--- src/rtl/store_buffer.sv ---
// -----------------------------------------------------------------------------
// store_buffer
//
// Write-back buffer between the data-cache stage and the memory arbiter's data
// port. Evicted dirty lines are queued with their addresses and drained to
// memory in FIFO order over the petitionMem/serviceReady handshake. A
// combinational lookup port returns buffered line data, so a read miss never
// has to wait for a pending write to reach memory.
//
// Ports
//   clk           in   rising-edge clock
//   reset         in   asynchronous, active-high; clears all state
//   push_valid    in   cache stage offers an evicted line
//   push_addr     in   byte address of the line (low 5 bits ignored)
//   push_data     in   line contents
//   push_ready    out  buffer can accept a line (registered count < depth)
//   lookup_addr   in   address of a pending read miss
//   lookup_hit    out  some valid entry holds that line (combinational)
//   lookup_data   out  newest matching entry's data, 0 on miss (combinational)
//   petitionMem   out  write request to the arbiter
//   addressMem    out  head entry line address, low 5 bits zero
//   dataWriteMem  out  head entry data
//   weMem         out  write enable, same as petitionMem
//   serviceReady  in   memory completion pulse for the current petition
//   count         out  number of valid entries
//   empty         out  count == 0
// -----------------------------------------------------------------------------
module store_buffer #(
  parameter int cache_line_width = 256,
  parameter int addr_width       = 16,
  parameter int depth            = 4
) (
  input  logic                          clk,
  input  logic                          reset,
  input  logic                          push_valid,
  input  logic [addr_width-1:0]         push_addr,
  input  logic [cache_line_width-1:0]   push_data,
  output logic                          push_ready,
  input  logic [addr_width-1:0]         lookup_addr,
  output logic                          lookup_hit,
  output logic [cache_line_width-1:0]   lookup_data,
  output logic                          petitionMem,
  output logic [addr_width-1:0]         addressMem,
  output logic [cache_line_width-1:0]   dataWriteMem,
  output logic                          weMem,
  input  logic                          serviceReady,
  output logic [$clog2(depth+1)-1:0]    count,
  output logic                          empty
);

  localparam int offsetBits = 5;
  localparam int tagWidth   = addr_width - offsetBits;
  localparam int ptrWidth   = $clog2(depth);
  localparam int countWidth = $clog2(depth + 1);

  typedef logic [ptrWidth-1:0] ptrT;
  typedef logic [tagWidth-1:0] tagT;

  typedef enum logic [1:0] {
    IDLE = 2'd0,
    REQ  = 2'd1,
    GAP  = 2'd2
  } drainStateT;

  // ---------------------------------------------------------------------------
  // Storage
  // ---------------------------------------------------------------------------
  logic [depth-1:0]            validQ;
  tagT                         tagMem  [depth];
  logic [cache_line_width-1:0] dataMem [depth];
  ptrT                         headQ;
  ptrT                         tailQ;
  logic [countWidth-1:0]       countQ;
  drainStateT                  stateQ;
  drainStateT                  stateD;

  tagT  pushTag;
  tagT  lookupTag;
  logic pushAccept;
  logic popHead;
  logic coalesceHit;
  ptrT  coalesceIdx;
  logic doAppend;
  ptrT  writeIdx;
  logic lookupMatch;
  ptrT  lookupIdx;

  assign pushTag   = push_addr[addr_width-1:offsetBits];
  assign lookupTag = lookup_addr[addr_width-1:offsetBits];

  // Readiness depends on registered count only, so a pop on the same edge
  // never opens a slot for a push when full.
  assign push_ready = (countQ < countWidth'(depth));
  assign pushAccept = push_valid & push_ready;
  assign popHead    = (stateQ == REQ) & serviceReady;

  // ---------------------------------------------------------------------------
  // Coalesce search. Entries are walked from head toward tail so the last match
  // found is the newest. The head is excluded while its petition is in flight,
  // because memory may already be consuming that data.
  // ---------------------------------------------------------------------------
  always_comb begin
    ptrT idx;
    // NOTE: every signal assigned here gets a default first; a path that leaves
    // one unassigned would infer a latch.
    coalesceHit = 1'b0;
    coalesceIdx = '0;
    idx         = '0;
    for (int i = 0; i < depth; i++) begin
      idx = headQ + ptrT'(i);
      if (validQ[idx] && (tagMem[idx] == pushTag) &&
          !((idx == headQ) && (stateQ == REQ))) begin
        coalesceHit = 1'b1;
        coalesceIdx = idx;
      end
    end
  end

  assign doAppend = pushAccept & ~coalesceHit;
  assign writeIdx = coalesceHit ? coalesceIdx : tailQ;

  // ---------------------------------------------------------------------------
  // Lookup: same head-to-tail walk so the entry nearest the tail wins. Reads
  // only registered state, so a push on the current edge is not yet visible.
  // ---------------------------------------------------------------------------
  always_comb begin
    ptrT idx;
    lookupMatch = 1'b0;
    lookupIdx   = '0;
    idx         = '0;
    for (int i = 0; i < depth; i++) begin
      idx = headQ + ptrT'(i);
      if (validQ[idx] && (tagMem[idx] == lookupTag)) begin
        lookupMatch = 1'b1;
        lookupIdx   = idx;
      end
    end
  end

  assign lookup_hit  = lookupMatch;
  assign lookup_data = lookupMatch ? dataMem[lookupIdx] : '0;

  // ---------------------------------------------------------------------------
  // Control state: valid bits, pointers, count.
  // A pop and an append never target the same slot: that would need
  // head == tail with count at 0 (nothing to pop) or at depth (push refused).
  // ---------------------------------------------------------------------------
  always_ff @(posedge clk or posedge reset) begin
    if (reset) begin
      validQ <= '0;
      headQ  <= '0;
      tailQ  <= '0;
      countQ <= '0;
    end else begin
      // NOTE: sequential state uses non-blocking assignments so every register
      // samples the pre-edge values regardless of statement order.
      if (popHead) begin
        validQ[headQ] <= 1'b0;
        headQ         <= headQ + ptrT'(1);
      end
      if (doAppend) begin
        validQ[tailQ] <= 1'b1;
        tailQ         <= tailQ + ptrT'(1);
      end
      countQ <= countQ + countWidth'(doAppend) - countWidth'(popHead);
    end
  end

  // NOTE: the line storage is deliberately not reset; the cleared valid bits
  // hide stale contents from every output.
  always_ff @(posedge clk) begin
    if (pushAccept) begin
      tagMem[writeIdx]  <= pushTag;
      dataMem[writeIdx] <= push_data;
    end
  end

  // ---------------------------------------------------------------------------
  // Drain FSM
  // ---------------------------------------------------------------------------
  always_ff @(posedge clk or posedge reset) begin
    if (reset) begin
      stateQ <= IDLE;
    end else begin
      stateQ <= stateD;
    end
  end

  always_comb begin
    stateD = stateQ;
    unique case (stateQ)
      IDLE: if (countQ != '0) stateD = REQ;
      REQ:  if (serviceReady) stateD = GAP;
      GAP:  stateD = (countQ != '0) ? REQ : IDLE;
      default: stateD = IDLE;
    endcase
  end

  // ---------------------------------------------------------------------------
  // Memory-side outputs, all decoded from registered state. The head is never
  // overwritten during REQ, so address and data stay stable for the petition.
  // ---------------------------------------------------------------------------
  assign petitionMem  = (stateQ == REQ);
  assign weMem        = petitionMem;
  assign addressMem   = validQ[headQ] ? {tagMem[headQ], {offsetBits{1'b0}}} : '0;
  assign dataWriteMem = validQ[headQ] ? dataMem[headQ] : '0;
  assign count        = countQ;
  assign empty        = (countQ == '0);

endmodule
--- config.mk ---
export PLATFORM = ihp-sg13g2
export DESIGN_NAME = store_buffer
export DESIGN_NICKNAME = d
export VERILOG_FILES = /design/src/rtl/store_buffer.sv
export SDC_FILE = /design/constraint.sdc
export NUM_CORES = 2
export LEC_CHECK = 0
export ABC_AREA = 1
export ABC_CLOCK_PERIOD_IN_PS = 2300
export BUFFER_PORTS_ARGS = -buffer_cell sg13g2_buf_2
export CORE_UTILIZATION = 25
export CTS_BUF_LIST = sg13g2_buf_2
export DETAILED_ROUTE_END_ITERATION = 7
export PLACE_DENSITY = 0.47
export REMOVE_ABC_BUFFERS = 1
export SETUP_SLACK_MARGIN = 0.4
export SYNTH_ARGS = -nofsm -noshare
export SYNTH_HDL_FRONTEND = slang
export SYNTH_SLANG_ARGS = --single-unit
--- constraint.sdc ---
create_clock -name clk -period 2.3 [get_ports clk]
set_input_delay 0.115 -clock clk [delete_from_list [all_inputs] [get_ports clk]]
set_output_delay 0.115 -clock clk [all_outputs]
set_load 0.03 [all_outputs]
Word-level counts from Yosys, hierarchy flattened
Memory sizes are Yosys's and may differ from the RTL's.
Index checks and enable logic that the tools add are counted.
{"block": "classes", "n_lt_le_gt_ge": 8, "multipliers": 0, "n_shift": 0, "n_mux": 40, "reduce_logical": 25, "n_div": 0, "eq_ne": 15, "addsub": 6, "bitwise_logic": 7}
{"op": "2-to-1 mux 256 bit", "count": 2}
{"op": "== test 11 bit", "count": 8}
{"op": "2-to-1 mux 2 bit", "count": 11}
{"op": "logical AND 1 bit", "count": 17}
{"op": "2-to-1 mux 1 bit", "count": 17}
{"op": "2-to-1 mux 16 bit", "count": 1}
{"op": "< comparator 2 x 3 -> 1 bit, second input constant", "count": 5}
{"op": "binary-select mux 1 bit (select 2 bit)", "count": 4}
{"op": "2-to-1 mux 4 bit", "count": 2}
{"op": "== test 2 bit", "count": 3}
{"op": "case mux 2 bit (3 select lines)", "count": 1}
{"op": "adder 2 x 1 -> 2 bit, second input constant", "count": 2}
{"op": "adder 2 bit, second input constant", "count": 2}
{"op": "AND 4 bit", "count": 1}
{"op": "demux 1 bit (select 2 bit)", "count": 2}
{"op": ">= comparator 2 x 1 -> 1 bit, second input constant", "count": 2}
{"op": "zero test 1 bit", "count": 4}
{"op": "inverter 4 bit", "count": 1}
{"op": "bitwise OR 4 bit", "count": 1}
{"op": "adder 3 x 1 -> 3 bit", "count": 1}
{"op": "AND 1 bit", "count": 3}
{"op": "zero test 3 bit", "count": 1}
{"op": "< comparator 3 bit, second input constant", "count": 1}
{"op": "nonzero test 3 bit", "count": 1}
{"op": "8 further kinds", "count": 8}
{"block": "word_totals", "wordCells": 108, "input_bits": 292, "romBits": 0, "ram_bits": 1068, "latch_bits": 0, "ff_bits": 13, "memories": 2}
{"memory": "dataMem", "words": 4, "word_bits": 256, "read_ports": 2, "rd_clocked_by_memory_dff": 0, "write_ports": 1, "line": "70", "rtl": "logic [cache_line_width-1:0] dataMem [depth];"}
{"memory": "tagMem", "words": 4, "word_bits": 11, "read_ports": 4, "rd_clocked_by_memory_dff": 0, "write_ports": 1, "line": "69", "rtl": "tagT tagMem [depth];"}

Longest topological paths before layout
{"block": "logic_depth", "depth_word": 12, "ltp_mapped": 29, "ltp_nobuf": 20}

Worst setup path after synthesis
OpenSTA, ideal clock, no wires.
{"block": "synth_path", "path_type": "register to output", "start": "register headQ[0]", "end": "output lookup_data[221]", "required_time_ps": 2185, "stages_incl_launch_ff": 25, "t_arrival_ps": 2012, "slack_ps": 173, "cell_sequence": "dfrbpq_1 -> buf_16 -> inv_8 -> buf_8 -> buf_8 -> nand2_1 -> nand3_1 -> nand2_2 -> nor2_1 -> nor2_1 -> nand4_1 -> nor3_1 -> nand2_2 -> nand2_1 -> nand2_1 -> buf_8 -> nand2_2 -> buf_8 -> buf_16 -> buf_16 -> buf_8 -> nand2_1 -> nand3_1 -> nand2_1 -> nor2b_1"}
{"block": "synth_between", "elab_chain_cells": 9, "elab_cells_between_ends": 30, "classes_between": "add/sub: 3; eq/ne: 4; mux: 17; reduce/logical: 4; memory: 2"}
{"item": "start: declaration", "line": "71", "rtl": "ptrT headQ;"}
{"item": "start signal: assignment", "line": "159", "rtl": "headQ <= headQ + ptrT'(1);"}
{"item": "adder 2 x 1 -> 2 bit (tied with other cells)", "line": "132", "rtl": "idx = headQ + ptrT'(i);"}
{"item": "memory read (4 x 11 bit) (tied with other cells)"}
{"item": "== test 11 bit (tied with other cells)", "line": "133", "rtl": "if (validQ[idx] && (tagMem[idx] == lookupTag)) begin"}
{"item": "logical AND 1 bit / 2-to-1 mux 2 bit (equally long branches)", "line": "133"}
{"item": "2-to-1 mux 2 bit (3 in series)", "line": "133"}
{"item": "memory read (4 x 256 bit)"}
{"item": "2-to-1 mux 256 bit (*)", "line": "141", "rtl": "assign lookup_data = lookupMatch ? dataMem[lookupIdx] : '0;"}
{"item": "end: declaration", "line": "41", "rtl": "output logic [cache_line_width-1:0] lookup_data,"}
Mark *: on every way between the ends. The rest lies on a longest branch, timed or not. The select of a mux whose other input is x is not followed.

Final worst setup path
{"block": "layout_path", "start": "register headQ[0]", "end": "memory dataMem[0][242]"}
{"block": "layout_between", "elab_chain_cells": 9, "elab_cells_between_ends": 42, "classes_between": "add/sub: 3; eq/ne: 7; mux: 17; reduce/logical: 14; memory: 1"}
{"item": "adder 2 x 1 -> 2 bit (tied with other cells)", "line": "110", "rtl": "idx = headQ + ptrT'(i);"}
{"item": "memory read (4 x 11 bit) (tied with other cells)"}
{"item": "== test 11 bit (tied with other cells)", "line": "111", "rtl": "if (validQ[idx] && (tagMem[idx] == pushTag) &&"}
{"item": "logical AND 1 bit / zero test 1 bit (equally long branches)", "line": "111, 112"}
{"item": "logical AND 1 bit (tied with other cells)", "line": "111"}
{"item": "2-to-1 mux 2 bit / 2-to-1 mux 1 bit (equally long branches) (3 in series)", "line": "111"}
{"item": "2-to-1 mux 2 bit (*)", "line": "120", "rtl": "assign writeIdx = coalesceHit ? coalesceIdx : tailQ;"}
{"item": "end: declaration", "line": "70"}
Marked as above.

==> metrics.md <==
| Metric | Value |
|---|---|
| Fillers | `32730` |
| MaxCap Viol Count | `0` |
| Sequential area share after synthesis | `0.4198` |
| Fin cells | `13040` |
| Post-synth top area cell | `dfrbpq_1` |
| Fmax | `251.1 MHz` |
| Reg2Reg Setup Slack | `-1.68 ns` |
| CP startpoint | `headQ[0]` |
| YS warnings | `1` |
| Max-fanout violation count | `5` |
| #FFs+latches synth | `1081` |
| Status | `complete, but fails checks` |
| Tot GR Track Use | `0.09461` |
| Clock slew at reported path FFs | `0.06 ns` |
| Largest stage delay, worst path | `0.21 ns` |
| Vias | `73460` |
| Cell count after synthesis | `8676` |
| CP Launch Type | `flop` |
| GP Congestion | `0.5475` |
| Die Wd | `745.4 um` |
| Clock Latency Late Sink | `1.05 ns` |
| Die area | `0.5556 sq mm` |
| Routed Antenna Nets | `0` |
| CTS Buf Count | `363` |
| Reg2Reg Depth | `46` |
| Power density over cell area | `527.0 mW/mm^2` |
| Arr. time, crit path | `4.87 ns` |
| Total gr overflow | `0` |
| CP required | `3.18 ns` |
| # rows | `187` |
| IO Port Bufs | `812` |
| DRT Pass-1 Iters | `5` |
| Drt initial violations | `4570` |
| Final WS setup | `-1.683 ns` |
| Slowest CP cell | `dfrbpq_2` |
| Reg-to-reg endpoint | `dataMem[0][242]` |
| H-Tree Depth | `6` |
| Crit path time final | `3.983 ns` |
| Vias/cell | `5.632` |
| Final setup violation count | `1601` |
| Initial antenna violation count | `6` |
| Worst Skew | `0.06571 ns` |
| Core area | `0.5018 sq mm` |
| Vias in the first global route | `74900` |
| Synth top area share | `0.4198` |
| Leak pwr | `21470 nW` |
| Share of cells above drive strength 1 | `0.2668` |
| Top FF cell, synth | `dfrbpq_1` |
| Failing checks | `max-fanout violations, negative setup slack` |
| CTS root buf | `buf_2` |
| Fin. max-slew vios | `0` |
| DR WL/cell | `32.71 um` |
| Io pins | `828` |
| Starting Density | `0.2514` |
| VDD IR max | `0.01730 V` |
| Area Growth Syn to Fin | `41.65%` |
| Tot Pwr | `94.19 mW` |
| Setup TNS | `-2240.77 ns` |
| Nets | `13160` |
| Syn Area/Cell | `14.54 sq um` |
| Hold_ws | `0.3026 ns` |
| Top cells by area, synth | `dfrbpq_1, nand3_1, nand2_1` |
| Most frequent cells after synthesis | `nand2_1, nand3_1, dfrbpq_1, nand2_2, a22oi_1` |
| Largest net degree at the start of global routing | `17` |
| Worst reg2reg path startpoint | `headQ[0]` |
| CTS sink count | `1081` |
| Die H | `745.4 um` |
| Residual DRC | `0` |
| TritonCTS clock tree | `done` |
| Most used cell along the critical path | `buf_1` |
| Normalized max-slew margin | `0.8357` |
| Worst Tran Pin Value | `0.4119 ns` |
| Setup crit end | `dataMem[0][242]` |
| Crit share post-route | `1.732` |
| Tapcells inserted | `0` |
| Cell with the most instances after synthesis | `nand2_1` |
| RSZ-0062 raised after global routing | `true` |
| CP Capture Type | `flop` |
| Detailed Route WL | `426600 um` |
| Class of the most critical setup path | `flop to flop` |
| Clock Path Buffers | `4` |
| Synth cell types | `31` |
| First-pass GRT wire length | `607100 um` |
| Placed cells | `11500` |
| Dpl hpwl | `333600 um` |
| Netlist Area Pre-Place | `0.1262 sq mm` |
| Hold Path Class | `flop to flop` |
| Largest fanout on the critical path | `7` |
| Hold Vio Cnt, Final | `0` |
| Final core utilization | `0.3562` |
[flip-flops by register name, indices dropped and copies added (netlist names)]
register,flops
dataMem,1024
tagMem,44
validQ,4
count,3
headQ,2
stateQ,2
tailQ,2
[timing repair]
action,in CTS,in global routing
hold buffers,739,62
setup buffers,111,98
endpoints found under the setup margin,1601,1606
endpoints found under the hold margin,1094,244
pin swaps,43,76
resized for setup,386,665
[power by group]
part | internal, mW | switching [mW]
Sequential | 36.9 | 5.72
Combinational | 18.8 | 23.4
Clock | 3.53 | 5.79
[layout by cell type (no fill, tap or decap), types with 2 or more instances in the layout]
cell,synthesis,layout
nor3_2,1,4
buf_4,162,197
buf_16,96,224
antennanp,0,4
dlygate4sd3_1,0,801
nand2b_1,10,7
xnor2_1,32,32
buf_1,204,850
tielo,1,5
nor3_1,14,11
buf_2,191,1420
nor2_1,81,72
nand2_2,714,953
dfrbpq_1,1081,1079
a22oi_1,516,516
a21oi_1,272,269
inv_1,58,161
nor2_2,8,17
nand2_1,2545,2306
nor2b_2,2,107
and2_1,4,4
nand2b_2,0,3
nand4_1,5,5
nand3_1,2193,2193
inv_4,2,3
a21oi_2,0,3
inv_2,2,39
xor2_1,2,2
buf_8,194,504
tiehi,1,1068
o21ai_1,21,21
nor2b_1,261,156
dfrbpq_2,0,2
[worst min-delay path by stage]
stage                 endpoint  cells after the start            start
6_report       dataMem[2][162]                      2  dataMem[2][162]
5_1_grt          tagMem[3][10]                      6    push_addr[15]
4_1_cts        dataMem[1][131]                      5   push_data[131]
3_5_place_dp         stateQ[0]                      1        stateQ[0]
3_3_place_gp         stateQ[0]                      1        stateQ[0]
2_1_floorplan    dataMem[0][0]                      2     push_data[0]
[critical path: cells and delay by family (launching register included)]
kind	cells	cell delay [ns]
buffers and inverters	32	2.39
and+or+nand+nor	14	1.24
DFF	1	0.21
[per-stage QoR]
stage	area [sq um]	setup slack, ns
after CTS	170800	-1.620
after global routing	178700	-2.011
after floorplan	119400	-20.86
after global placement	150800	-0.8225
after detailed placement	150900	-0.9921
final	178700	-1.683
[cells by family after synthesis]
| group | count (synthesis) | synth area share |
|---|---|---|
| AOI/OAI and AO/OA | 810 | 0.06555 |
| DFF | 1081 | 0.4198 |
| other | 2 | 0.0001151 |
| buffers and inverters | 910 | 0.1178 |
| and+or+nand+nor | 5839 | 0.3928 |
| xor gates and xnor gates | 34 | 0.003912 |
[area by class of cell]
| class | count | area (sq um) | area share |
|---|---|---|---|
| multi-input cells | 6683 | 59670 | 0.3339 |
| repair buffers | 3607 | 53510 | 0.2994 |
| flip-flops and latches | 1081 | 52960 | 0.2963 |
| tie cells | 1073 | 7787 | 0.04357 |
| clock buffers | 389 | 3529 | 0.01975 |
| clock inverters | 142 | 849.1 | 0.004751 |
| inverters | 63 | 395.5 | 0.002213 |
| diodes | 4 | 21.77 | 0.0001218 |
[routing by layer]
metal	track usage	wire [um]	up-vias
Metal2	0.2132	210000	33820
Metal4	0.002367	14340	40
Metal5	0.0001693	380	-
Metal3	0.1660	201800	2094
Metal1	-	-	37500
(Power assumes the default switching activity.)
